<file path="src/rtl/cache_pkg.sv">
// Shared cache constants, state encoding and address helper.
// Latency: none (declarations only).
// Backpressure: not applicable.
`timescale 1ns/1ps
package cache_pkg;

  localparam int WORD_SIZE      = 32;
  localparam int WORDS_PER_LINE = 8;
  localparam int LINE_BITS      = $clog2(WORDS_PER_LINE);
  localparam int BYTE_BITS      = 2;

  // Clears the word-index and byte-offset bits, leaving the line base address.
  localparam logic [31:0] LINE_ADDR_MASK = 32'hFFFF_FFFF << (LINE_BITS + BYTE_BITS);

  typedef enum logic [1:0] {
    IDLE  = 2'd0,
    WRITE = 2'd1,
    DONE  = 2'd2
  } clw_state_t;

  // Byte address of word idx within the line at base; base is line aligned,
  // so the offset never carries into the line-address bits.
  function automatic logic [31:0] word_addr(input logic [31:0]          base,
                                            input logic [LINE_BITS-1:0] idx);
    return base + (32'(idx) << BYTE_BITS);
  endfunction

endpackage

</file>
<file path="src/rtl/line_word_counter.sv">
// Word index within a cache line, shared by the fill and write-back paths.
// Latency: count updates on the edge after clear/advance.
// Backpressure: advances only when the owner says so; wraps after the last word.
`timescale 1ns/1ps
module line_word_counter
  import cache_pkg::*;
(
  input  logic                 clk,
  input  logic                 clr,
  input  logic                 clear,
  input  logic                 advance,
  output logic [LINE_BITS-1:0] count,
  output logic                 last
);

  assign last = (count == LINE_BITS'(WORDS_PER_LINE - 1));

  // Clear wins over advance; advancing past the last word wraps to zero.
  always_ff @(posedge clk) begin
    if (clr || clear) begin
      count <= '0;
    end else if (advance) begin
      count <= last ? '0 : count + LINE_BITS'(1);
    end
  end

endmodule

</file>
<file path="src/rtl/cache_line_writer.sv">
// Serializes one captured dirty cache line into per-word memory writes; optional
// per-word dirty mask when CLW_DIRTY_MASK_EN is defined. Latency: word 0 the cycle
// after start, done one cycle after the last word. Backpressure: each word holds until mem_ready_i.
`timescale 1ns/1ps
module cache_line_writer
  import cache_pkg::*;
(
  input  logic                                clk,
  input  logic                                clr,
  input  logic                                start,
  input  logic [31:0]                         line_addr_i,
  input  logic [WORDS_PER_LINE*WORD_SIZE-1:0] line_i,
`ifdef CLW_DIRTY_MASK_EN
  input  logic [WORDS_PER_LINE-1:0]           dirty_i,
`endif
  input  logic                                mem_ready_i,
  output logic                                mem_we_o,
  output logic [31:0]                         mem_addr_o,
  output logic [31:0]                         mem_data_o,
  output logic                                busy,
  output logic                                done
);

  clw_state_t                state;
  logic [WORD_SIZE-1:0]      line_buf [WORDS_PER_LINE];
  logic [31:0]               base;
  logic [WORDS_PER_LINE-1:0] mask;
  logic [WORDS_PER_LINE-1:0] start_mask;
  logic [LINE_BITS-1:0]      count;
  logic [LINE_BITS-1:0]      next_idx;
  logic                      last;
  logic                      clear;
  logic                      skip;
  logic                      advance;

`ifdef CLW_DIRTY_MASK_EN
  assign start_mask = dirty_i;
`else
  // Without the mask feature every word is treated as dirty.
  assign start_mask = '1;
  assign mask       = '1;
`endif

  // Clean words pass in one cycle without a handshake; dirty words wait for ready.
  assign skip     = (state == WRITE) && !mask[count];
  assign advance  = (mem_we_o && mem_ready_i) || skip;
  assign clear    = (state != WRITE);
  assign next_idx = count + LINE_BITS'(1);

  line_word_counter u_counter (
    .clk     (clk),
    .clr     (clr),
    .clear   (clear),
    .advance (advance),
    .count   (count),
    .last    (last)
  );

  // Control FSM; memory-side outputs are registered and preloaded with the next word.
  always_ff @(posedge clk) begin
    if (clr) begin
      state      <= IDLE;
      mem_we_o   <= 1'b0;
      mem_addr_o <= '0;
      mem_data_o <= '0;
      busy       <= 1'b0;
      done       <= 1'b0;
    end else begin
      case (state)
        IDLE: begin
          done <= 1'b0;
          if (start) begin
            for (int k = 0; k < WORDS_PER_LINE; k++) begin
              line_buf[k] <= line_i[k*WORD_SIZE +: WORD_SIZE];
            end
            base <= line_addr_i & LINE_ADDR_MASK;
`ifdef CLW_DIRTY_MASK_EN
            mask <= dirty_i;
`endif
            busy <= 1'b1;
            if (start_mask == '0) begin
              // Nothing dirty: report completion without touching memory.
              state <= DONE;
              done  <= 1'b1;
            end else begin
              state      <= WRITE;
              mem_we_o   <= start_mask[0];
              mem_addr_o <= line_addr_i & LINE_ADDR_MASK;
              mem_data_o <= line_i[WORD_SIZE-1:0];
            end
          end
        end
        WRITE: begin
          if (advance) begin
            if (last) begin
              state      <= DONE;
              done       <= 1'b1;
              mem_we_o   <= 1'b0;
              mem_addr_o <= '0;
              mem_data_o <= '0;
            end else begin
              mem_we_o   <= mask[next_idx];
              mem_addr_o <= word_addr(base, next_idx);
              mem_data_o <= line_buf[next_idx];
            end
          end
        end
        DONE: begin
          state <= IDLE;
          done  <= 1'b0;
          busy  <= 1'b0;
        end
        default: begin
          state <= IDLE;
        end
      endcase
    end
  end

endmodule

</file>
<file path="config.mk">
export PLATFORM = ihp-sg13g2
export DESIGN_NAME = cache_line_writer
export DESIGN_NICKNAME = d
export VERILOG_FILES = /design/src/rtl/cache_pkg.sv /design/src/rtl/line_word_counter.sv /design/src/rtl/cache_line_writer.sv
export SDC_FILE = /design/constraint.sdc
export NUM_CORES = 1
export LEC_CHECK = 0
export BUFFER_PORTS_ARGS = -buffer_cell sg13g2_buf_1
export CORE_ASPECT_RATIO = 1.4
export CORE_MARGIN = 20
export CORE_UTILIZATION = 35
export DETAILED_ROUTE_END_ITERATION = 10
export PLACE_DENSITY = 0.55
export SLEW_MARGIN = 5
export SYNTH_ARGS = -nofsm -noshare
export SYNTH_HDL_FRONTEND = slang
export SYNTH_SLANG_ARGS = --single-unit
</file>
<file path="constraint.sdc">
create_clock -name clk -period 1.3 [get_ports clk]
set_input_delay 0.13 -clock clk [delete_from_list [all_inputs] [get_ports clk]]
set_output_delay 0.13 -clock clk [all_outputs]
set_load 0.01 [all_outputs]
</file>
# Word level (Yosys, flattened, before mapping)
# Memories as Yosys holds them, arrays and structs flattened. A register that Yosys moved wholly into a read port is not among the register bits.
# Index checks and enable logic that the tools add are counted.
# op_classes
n_addsub	2
magnitude_cmp	2
n_eq_ne	7
mux	29
bitwise	1
n_reduce_logical	15
# ops
cell	count
$mux 32	6
$pmux 32 s2	2
$add 32x5->32	1
$reduce_and 3->1	4
$mux 1	11
$mux 3	3
$lt 3x4->1 const B	2
$mux 2	3
$pmux 1 s2	3
$reduce_bool 2->1	3
$ne 2x1->1 const B	2
$ne 2x2->1 const B	2
$pmux 2 s2	1
$add 3x1->3 const B	1
$eq 3x3->1 const B	1
$eq 2x1->1 const B	1
$eq 2x2->1 const B	1
$logic_and 1x1->1	2
$logic_not 2->1	1
$logic_or 1x1->1	2
$reduce_and 2->1	1
$reduce_or 2->1	1
$logic_not 1->1	1
$not 1->1	1
# totals
regBits	99
ramBits	256
mem_bits_ro	16
in_bits	292
word_cells	67
mem_count	3
# mem_list
name	words	width	rd	rd_ports_with_merged_regs	wr	line_no	text
line_buf	8	32	1	0	8	cache_line_writer.sv:25	logic [WORD_SIZE-1:0] line_buf [WORDS_PER_LINE];
(no name shown)	8	1	1	0	0	cache_line_writer.sv:102	mem_we_o <= mask[next_idx];
(no name shown)	8	1	1	1	0	cache_line_writer.sv:45	assign skip = (state == WRITE) && !mask[count];

# Depth between registers and ports, before layout
# Gate-level depths: netlist (run 1).
# logic_depth
word_depth	7
mapped_depth	8

# By module
# Synthesis (run 1) repeated with hierarchy kept, for this count alone.
# hier_totals
hier_cells	1184
hier_area_um2	29292.1
# by_module_without_submodules
module	instances	cells_each	area_per_inst_um2	seq_area_each_um2
cache_line_writer	1	1171	29030.8	17146.1
line_word_counter	1	13	261.3	147.0

# Worst setup path before layout (run 1)
# OpenSTA, ideal clock, no wires.
# synth_path
path_kind	register -> register
from	register u_counter.count[0]
to	register mem_data_o[10]
t_arrival_ns	0.902
required_time_ns	1.169
slack_ns	0.267
path_stages_with_launch	7
path_buffers	2
cell_sequence	dfrbpq_1 buf_8 buf_4 mux2_1 mux2_1 a221oi_1 a221oi_1
# synth_via
elab_chain_cells	5
word_cells_on_any_way	6
classes_between	add/sub: 1; eq/ne: 1; mux: 3; memory: 1
# synth_rtl
element	line_no	text
from (decl)	line_word_counter.sv:12	output logic [LINE_BITS-1:0] count,
from (signal assigned)	line_word_counter.sv:23	count <= last ? '0 : count + LINE_BITS'(1);
$add 3x1->3	cache_line_writer.sv:48	assign next_idx = count + LINE_BITS'(1);
$mem_v2 8x32	-	
$mux 32 *	cache_line_writer.sv:95	if (last) begin
$mux 32 *	cache_line_writer.sv:94	if (advance) begin
$pmux 32 s2 *	cache_line_writer.sv:69	case (state)
to (signal assigned)	cache_line_writer.sv:89	mem_data_o <= line_i[WORD_SIZE-1:0];
to (signal assigned)	cache_line_writer.sv:104	mem_data_o <= line_buf[next_idx];
to (decl)	cache_line_writer.sv:19	output logic [31:0] mem_data_o,
# Every way passes the cells marked *; elsewhere a longest branch is shown, timed or not. The select of a mux whose other input is x is not followed.
# A chain may end at the register's enable or synchronous reset.

# Worst setup path in the final report (run 1)
# layout_path
from	register u_counter.count[0]
to	register mem_data_o[13]
# Same word-level chain as after synthesis.

==> flow_summary.json, run 1 <==
{
  "grtUsageTotal_pct": 8.24,
  "yosysTopAreaCell": "dfrbpq_1",
  "cp_max_fo": 8,
  "drv_cap": 0,
  "die_h_um": 370,
  "synth_area_leaders": "dfrbpq_1 58%, mux2_1 21%, a221oi_1 4.9%, mux4_1 4.5%, buf_8 4.2%",
  "cts_tree": "built",
  "place_hpwl_um": 53600,
  "p_clk_share_pct": 33.7,
  "tightest_slew_ns": 0.285,
  "r2r_end": "mem_data_o[13]",
  "grt_pass1_vias": 11800,
  "clockBufferDepth": 3,
  "drtIter0Drc": 310,
  "timing.hold.ws_ns": 0.0422,
  "syn_area_mm2": 0.0273,
  "nFillCells": 4274,
  "vias_per_cell": 5.31,
  "ios": 359,
  "routed-via-count": 10400,
  "period_share_pct": 96.0,
  "antenna_found_initial": 0,
  "switching_share_pct": 17.1,
  "syn2layout_area_growth_pct": 35.5,
  "final-instance-count-excl-fill": 1958,
  "routed_wl_um": 64800,
  "seqPwrFrac_pct": 55.7,
  "dp_slack_ns": -0.101,
  "hold_class": "primary input to flip-flop",
  "finalClockSkew_ns": 0.00504,
  "die_x_um": 276,
  "synthSimpleGateAreaFrac_pct": 4.63,
  "gr-total-overflow": 0,
  "fin_setup_tns_ns": 0,
  "worstSkewPairLatency_ns": 0.28,
  "grt_max_degree": 9,
  "drv_slew": 0,
  "drc": 0,
  "fmax_mhz": 802,
  "wl_per_cell_um": 33.1,
  "root_buffer": "buf_16",
  "reg2reg_from": "u_counter.count[0]",
  "final.setup.worst_slack_ns": 0.0524,
  "cp.required_ns": 1.44,
  "ir_worst_vdd_uv": 7710,
  "relSlewSlack_pct": 88.6,
  "cts_made_buffers": 50,
  "mostFrequentLayoutCells": "425 x buf_1, 321 x tiehi, 318 x dfrbpq_1",
  "worstRegToRegCells": 6,
  "cellInternalPower_mw": 23.6,
  "placed_cells": 1811,
  "total_power_mw": 28.5,
  "synth_compound_area_share_pct": 5.20,
  "rsz0062_at_grt": "true",
  "min_path_cells": 2,
  "cts.sinks": 321,
  "core.rowCount": 86,
  "yosysWarnings": 1,
  "cts.htree.levels": 3,
  "dieArea_mm2": 0.102,
  "power.density_mw_per_mm2": 772,
  "initial_core_util_pct": 35.6,
  "cp.arrival_ns": 1.39,
  "ant_nets": 0,
  "avgSynthCellArea_um2": 25.9,
  "fp.coreArea_mm2": 0.0766,
  "cts.reportedPaths.clkPinSlew_ns": 0.03,
  "grt_pass1_wl_um": 93400,
  "io_buffer_count": 351,
  "power_switching_mw": 4.88,
  "synth_cell_types": 28,
  "synth_cells": 1055,
  "min_from": "line_i[96]",
  "n_tap_cell": 0,
  "layout_commonest_cell": "buf_1",
  "seq_area_frac_synth_pct": 57.6,
  "dpl_cell_area_mm2": 0.0329,
  "drv_fanout": 0,
  "fin_nets": 2243,
  "first_pass_iters": 4,
  "synth_top_cell_area_share_pct": 57.6,
  "critPathLaunchType": "flip-flop",
  "outcome": "complete, no violations",
  "p_leak_nw": 2760,
  "drive_gt1_share_pct": 9.30,
  "synth_comb_area_leader": "multiplexers",
  "antenna_cells": 0,
  "hold_end": "line_buf[3][0]",
  "crit_type": "flip-flop to flip-flop",
  "synth_xor_xnor_area_share_pct": 0.266,
  "final_core_util_pct": 48.3,
  "gp_congestion": 0.587,
  "finalInstanceArea_mm2": 0.0370,
  "min_period_ns": 1.25,
  "combPwrFrac_pct": 10.6,
  "final-hold-violation-count": 0,
  "end_kind": "flip-flop",
  "synth-seq-cells": 321,
  "r2r_slack_ns": 0.05,
  "synthMuxAreaShare_pct": 25.5,
  "setup_viol": 0
}
[flip-flops by register name (all words and copies together), names as in the netlist]
signal,count
line_buf,224
mem_data_o,32
mem_addr_o,30
base,27
u_counter.count,3
state,2
busy,1
done,1
mem_we_o,1
[layer usage]
metal,vias to the layer above,global-route usage [%],routed length [um]
Metal2,4597,19.0,32300
Metal1,5698,-,-
Metal3,106,14.3,32000
Metal4,0,0,461
Metal5,-,0,0
[logic make-up (layout without fill, tap and decap cells)]
logic type | Yosys count | in the layout
buffers and inverters | 134 | 716
and+or+nand+nor | 145 | 145
DFF | 321 | 321
AOI/OAI and AO/OA | 100 | 100
other | 2 | 323
xor gates and xnor gates | 5 | 5
muxes | 348 | 348
[synth_stat cells]
cell type  instances
nor2b_1           33
xnor2_1            2
inv_1             38
tiehi              1
dfrbpq_1         321
nand2_1            4
a221oi_1          93
buf_16             1
a21oi_1            4
o21ai_1            1
a21o_1             1
mux4_1            32
nor2_1            31
mux2_1           316
nor4_1             3
nor3_1            33
nand3_1           37
and2_1             1
nor2_2             1
nand2b_2           1
a22oi_1            1
nand2b_1           1
buf_4             10
xor2_1             3
buf_1             22
buf_2             14
tielo              1
buf_8             49
[power by group through the flow]
stage	clock network, mW	registers, mW	logic, mW
after floorplan	0	15.8	1.99
after global placement	0	16.0	2.84
after detailed placement	0	16.0	2.87
after CTS	9.75	15.9	3.05
after global routing	10.1	16.0	3.33
final	9.61	15.9	3.02
[layout make-up]
type / count / area [um^2] / area share [%]
flip-flops and latches: 321 / 15700 / 42.5
multi-input cells: 598 / 9730 / 26.3
repair buffers: 619 / 6320 / 17.1
clock buffers: 58 / 2630 / 7.12
tie cells: 323 / 2340 / 6.34
inverters: 38 / 207 / 0.559
clock inverters: 1 / 5.44 / 0.0147
[worst max-delay path, stage by stage (launching register included)]
cell      delay [ns]
dfrbpq_2        0.20
buf_8           0.10
buf_8           0.09
mux2_1          0.15
mux2_2          0.17
a221oi_1        0.27
a221oi_1        0.13
[worst max-delay path by stage]
stage,from,endpoint,depth (start not counted)
6_report,u_counter.count[0],mem_data_o[13],6
5_1_grt,state[0],mem_data_o[30],8
4_1_cts,u_counter.count[0],mem_data_o[18],7
3_5_place_dp,state[0],line_buf[2][14],5
3_3_place_gp,start,line_buf[6][26],8
2_1_floorplan,u_counter.count[0],mem_data_o[10],6
[repair_timing]
action                     4_1_cts  5_1_grt
pin swaps                        6        9
resized for setup                9       14
setup endpoints to repair      218      138
hold buffers                    80        4
setup buffers                    0        5
hold endpoints to repair        80        4
Power figures use the tool's default switching activity.
==> inputs of run 2 (changes only) <==
--- a/config.mk
+++ b/config.mk
@@ -11,6 +11,7 @@
 export CORE_UTILIZATION = 35
 export DETAILED_ROUTE_END_ITERATION = 10
 export PLACE_DENSITY = 0.55
+export SETUP_SLACK_MARGIN = 0.1
 export SLEW_MARGIN = 5
 export SYNTH_ARGS = -nofsm -noshare
 export SYNTH_HDL_FRONTEND = slang
==> flow_summary.json, run 2 (synthesis results as in run 1) <==
{
  "outcome": "complete, no violations",
  "drv_slew": 0,
  "critPathLaunchType": "flip-flop",
  "relSlewSlack_pct": 89.3,
  "ant_nets": 0,
  "hold_class": "primary input to flip-flop",
  "cts.reportedPaths.clkPinSlew_ns": 0.03,
  "layout_commonest_cell": "buf_1",
  "reg2reg_from": "u_counter.count[0]",
  "routed_wl_um": 65200,
  "core.rowCount": 86,
  "timing.hold.ws_ns": 0.0427,
  "drv_fanout": 0,
  "cp-startpoint": "u_counter.count[0]",
  "cts_tree": "built",
  "min_from": "line_i[96]",
  "routed-via-count": 10500,
  "drive_gt1_share_pct": 10.9,
  "end_kind": "flip-flop",
  "die_h_um": 370,
  "cts_made_buffers": 50,
  "p_leak_nw": 2740,
  "tightest_slew_ns": 0.267,
  "nFillCells": 4247,
  "largest_register_ffs": 224,
  "grtUsageTotal_pct": 8.26,
  "fp.coreArea_mm2": 0.0766,
  "largest_registers": "line_buf x224, mem_data_o x32, mem_addr_o x30",
  "initial_core_util_pct": 35.6,
  "min_period_ns": 1.23,
  "root_buffer": "buf_16",
  "cp.arrival_ns": 1.37,
  "grt_pass1_wl_um": 93800,
  "io_buffer_count": 351,
  "drtIter0Drc": 331,
  "antenna_found_initial": 0,
  "wl_per_cell_um": 33.0,
  "cts.htree.levels": 3,
  "dieArea_mm2": 0.102,
  "gr-total-overflow": 0,
  "mostFrequentLayoutCells": "427 x buf_1, 321 x tiehi, 318 x dfrbpq_1",
  "die_x_um": 276,
  "grt_max_degree": 9,
  "dpl_cell_area_mm2": 0.0329,
  "rsz0062_at_grt": "true",
  "place_hpwl_um": 53600,
  "top_register": "line_buf",
  "drv_cap": 0,
  "first_pass_iters": 4,
  "setup_viol": 0,
  "ir_worst_vdd_uv": 7720,
  "finalClockSkew_ns": 0.00421,
  "grt_pass1_vias": 11800,
  "drc": 0,
  "total_power_mw": 28.6,
  "clockBufferDepth": 3,
  "worstSkewPairLatency_ns": 0.28,
  "cp_max_fo": 8,
  "final-hold-violation-count": 0,
  "antenna_cells": 0,
  "vias_per_cell": 5.29,
  "gp_congestion": 0.587,
  "cts.sinks": 321,
  "fmax_mhz": 813,
  "crit_type": "flip-flop to flip-flop",
  "ios": 359,
  "period_share_pct": 94.6,
  "fin_nets": 2263,
  "power.density_mw_per_mm2": 762,
  "cp.required_ns": 1.44,
  "syn2layout_area_growth_pct": 37.5,
  "finalInstanceArea_mm2": 0.0375,
  "n_tap_cell": 0
}
## run 2: changes by cell type in the layout (fill, tap and decap cells not counted), sizes merged
cell,before,now
buf,593,613
## run 2: timing repair
item,in CTS,in global routing
hold buffers,80,4
hold endpoints to repair,80,4
endpoints found under the setup margin,297,77
pin swaps,25,38
gates resized for setup,40,45
setup buffers,14,10
## run 2: cell type report
class / count / area, um^2 / area share, %
flip-flops and latches: 321 / 15700 / 41.9
multi-input cells: 598 / 9770 / 26.0
repair buffers: 639 / 6830 / 18.2
clock buffers: 58 / 2630 / 7.01
tie cells: 323 / 2340 / 6.25
inverters: 38 / 207 / 0.551
clock inverters: 1 / 5.44 / 0.0145
## run 2: worst paths after layout
kind / endpoint / slack [ns] / cells after the start
max: mem_data_o[12] / 0.07 / 7
min: line_buf[3][0] / 0.04 / 2
max reg2reg: mem_data_o[12] / 0.07 / 7
min reg2reg: mem_data_o[23] / 0.30 / 2
## run 2: metal layers
layer	wire length, um	global-route usage [%]
Metal5	25	0
Metal4	450	0
Metal3	32000	14.3
Metal2	32700	19.2
## run 2: power breakdown
group,internal [mW],switching [mW]
Clock,6.48,3.14
Combinational,1.87,1.20
Sequential,15.3,0.554
## run 2: critical path, stage by stage, from the launching register on
cell and delay [ns]:
dfrbpq_2 0.21, buf_16 0.09, buf_16 0.07, buf_1 0.07, mux2_1 0.15, mux2_2 0.17, a221oi_1 0.21, a221oi_1 0.11
## run 2: through the flow
stage	setup TNS, ns	cells	utilization, %	worst slack, ns
2_1_floorplan	0	1376	-	0.267
3_3_place_gp	-16.59	1811	42.9	-0.124
3_5_place_dp	-10.97	1811	42.9	-0.101
4_1_cts	0	1964	48.4	0.0528
5_1_grt	0	1978	49.0	0.00947
6_report	0	1978	49.0	0.0699
==> inputs of run 3 (changes only) <==
--- a/config.mk
+++ b/config.mk
@@ -10,7 +10,7 @@
 export CORE_MARGIN = 20
 export CORE_UTILIZATION = 35
 export DETAILED_ROUTE_END_ITERATION = 10
-export PLACE_DENSITY = 0.55
+export PLACE_DENSITY = 0.61
 export SETUP_SLACK_MARGIN = 0.1
 export SLEW_MARGIN = 5
 export SYNTH_ARGS = -nofsm -noshare
==> constraint.sdc (replaced) <==
create_clock -name clk -period 1.3 [get_ports clk]
set_input_delay 0.065 -clock clk [delete_from_list [all_inputs] [get_ports clk]]
set_output_delay 0.065 -clock clk [all_outputs]
set_load 0.01 [all_outputs]
==> flow_summary.json, run 3 (synthesis results as in run 1) <==
{
  "outcome": "complete, no violations",
  "drtIter0Drc": 497,
  "largest_register_ffs": 224,
  "cts_tree": "built",
  "worstRegToRegCells": 7,
  "drv_slew": 0,
  "rsz0062_at_grt": "true",
  "grt_pass1_wl_um": 98600,
  "largest_registers": "line_buf x224, mem_data_o x32, mem_addr_o x30",
  "p_leak_nw": 2640,
  "power.density_mw_per_mm2": 715,
  "dp_slack_ns": -0.0502,
  "syn2layout_area_growth_pct": 48.4,
  "min_period_ns": 1.24,
  "final_core_util_pct": 52.9,
  "metal3_length_um": 32600,
  "grt_max_degree": 9,
  "cts.sinks": 321,
  "fin_setup_tns_ns": 0,
  "ir_worst_vdd_uv": 12600,
  "grtUsageTotal_pct": 8.60,
  "final-instance-count-excl-fill": 2144,
  "nFillCells": 3916,
  "fin_nets": 2429,
  "critPathLaunchType": "flip-flop",
  "final.setup.worst_slack_ns": 0.0570,
  "drc": 0,
  "timing.hold.ws_ns": 0.0690,
  "cp.required_ns": 1.44,
  "ant_nets": 0,
  "hold_class": "primary input to flip-flop",
  "drv_cap": 0,
  "cp.arrival_ns": 1.38,
  "place_hpwl_um": 53100,
  "relSlewSlack_pct": 89.5,
  "gr-total-overflow": 0,
  "vias_per_cell": 5.29,
  "period_share_pct": 95.6,
  "hold_end": "mem_data_o[4]",
  "first_pass_iters": 4,
  "fmax_mhz": 805,
  "crit_type": "flip-flop to flip-flop",
  "antenna_found_initial": 1,
  "antenna_cells": 0,
  "layout.area.seq_mm2": 0.0157,
  "min_from": "line_i[4]",
  "setup_viol": 0,
  "top_register": "line_buf",
  "drive_gt1_share_pct": 9.56,
  "routed_wl_um": 68400,
  "dieArea_mm2": 0.102,
  "cts_made_buffers": 50,
  "cts.reportedPaths.clkPinSlew_ns": 0.03,
  "final-hold-violation-count": 0,
  "drt-metal2-wl_um": 35000,
  "min_path_cells": 3,
  "cts.htree.levels": 3,
  "reg2reg_from": "u_counter.count[0]",
  "dr_wl_metal4_um": 813,
  "mostFrequentLayoutCells": "431 x buf_1, 321 x tiehi, 316 x dfrbpq_1",
  "tightest_slew_ns": 0.262,
  "gp_congestion": 0.593,
  "layout_commonest_cell": "buf_1",
  "finalClockSkew_ns": 0.0106,
  "routed-via-count": 11300,
  "die_h_um": 370,
  "grt_pass1_vias": 12700,
  "multi_input_area_mm2": 0.00975,
  "r2r_end": "mem_data_o[8]",
  "ios": 359,
  "fp.coreArea_mm2": 0.0766,
  "cp_max_fo": 8,
  "root_buffer": "buf_16",
  "io_buffer_count": 351,
  "worstSkewPairLatency_ns": 0.28,
  "wl_per_cell_um": 31.9,
  "end_kind": "flip-flop",
  "placed_cells": 1810,
  "r2r_slack_ns": 0.06,
  "core.rowCount": 86,
  "n_tap_cell": 0,
  "drv_fanout": 0,
  "die_x_um": 276,
  "initial_core_util_pct": 35.6,
  "clockBufferDepth": 3
}
-- run 3: worst max path at each step --
stage,start,endpoint
3_5_place_dp,u_counter.count[0],mem_data_o[2]
3_3_place_gp,u_counter.count[0],mem_data_o[7]
5_1_grt,u_counter.count[0],mem_data_o[8]
6_report,u_counter.count[0],mem_data_o[8]
2_1_floorplan,u_counter.count[0],mem_data_o[10]
4_1_cts,u_counter.count[0],mem_data_o[13]
-- run 3: metrics by stage --
stage | total power [mW] | area (um^2)
after floorplan | 17.8 | 29600
after CTS | 29.0 | 39700
after detailed placement | 18.9 | 32800
final | 28.9 | 40500
after global routing | 29.8 | 40500
after global placement | 18.8 | 32800
-- run 3: layout make-up --
cell class                      instances  area share [%]
Clock buffer                           58            6.50
Clock inverter                          1          0.0134
Inverter                               38           0.515
Multi-Input combinational cell        598            24.1
Sequential cell                       321            38.9
Tie cell                              323            5.79
Timing Repair Buffer                  805            24.2
-- run 3: what timing repair did --
item	CTS	global route
hold buffers	251	0
resized for setup	34	69
pin swaps	27	58
setup buffers	5	19
hold endpoints to repair	251	0
endpoints found under the setup margin	104	257
-- run 3: where the power goes --
| group | internal, mW | total, mW | switching (mW) |
|---|---|---|---|
| registers | 15.3 | 15.9 | 0.580 |
| logic | 2.15 | 3.42 | 1.27 |
| clock network | 6.48 | 9.60 | 3.12 |
-- run 3: critical path, cell delays in order (launching register included) --
cell,delay [ns]
dfrbpq_2,0.20
buf_8,0.09
buf_8,0.09
buf_2,0.08
mux2_1,0.17
mux2_2,0.17
a221oi_1,0.18
a221oi_1,0.12
-- run 3: routing by layer --
layer	vias to the layer above	global-route usage (%)	part of all wire [%]
Metal1	6070	-	-
Metal2	5151	20.3	51
Metal3	112	14.6	48
Metal4	0	0	1.2
Metal5	-	0	0
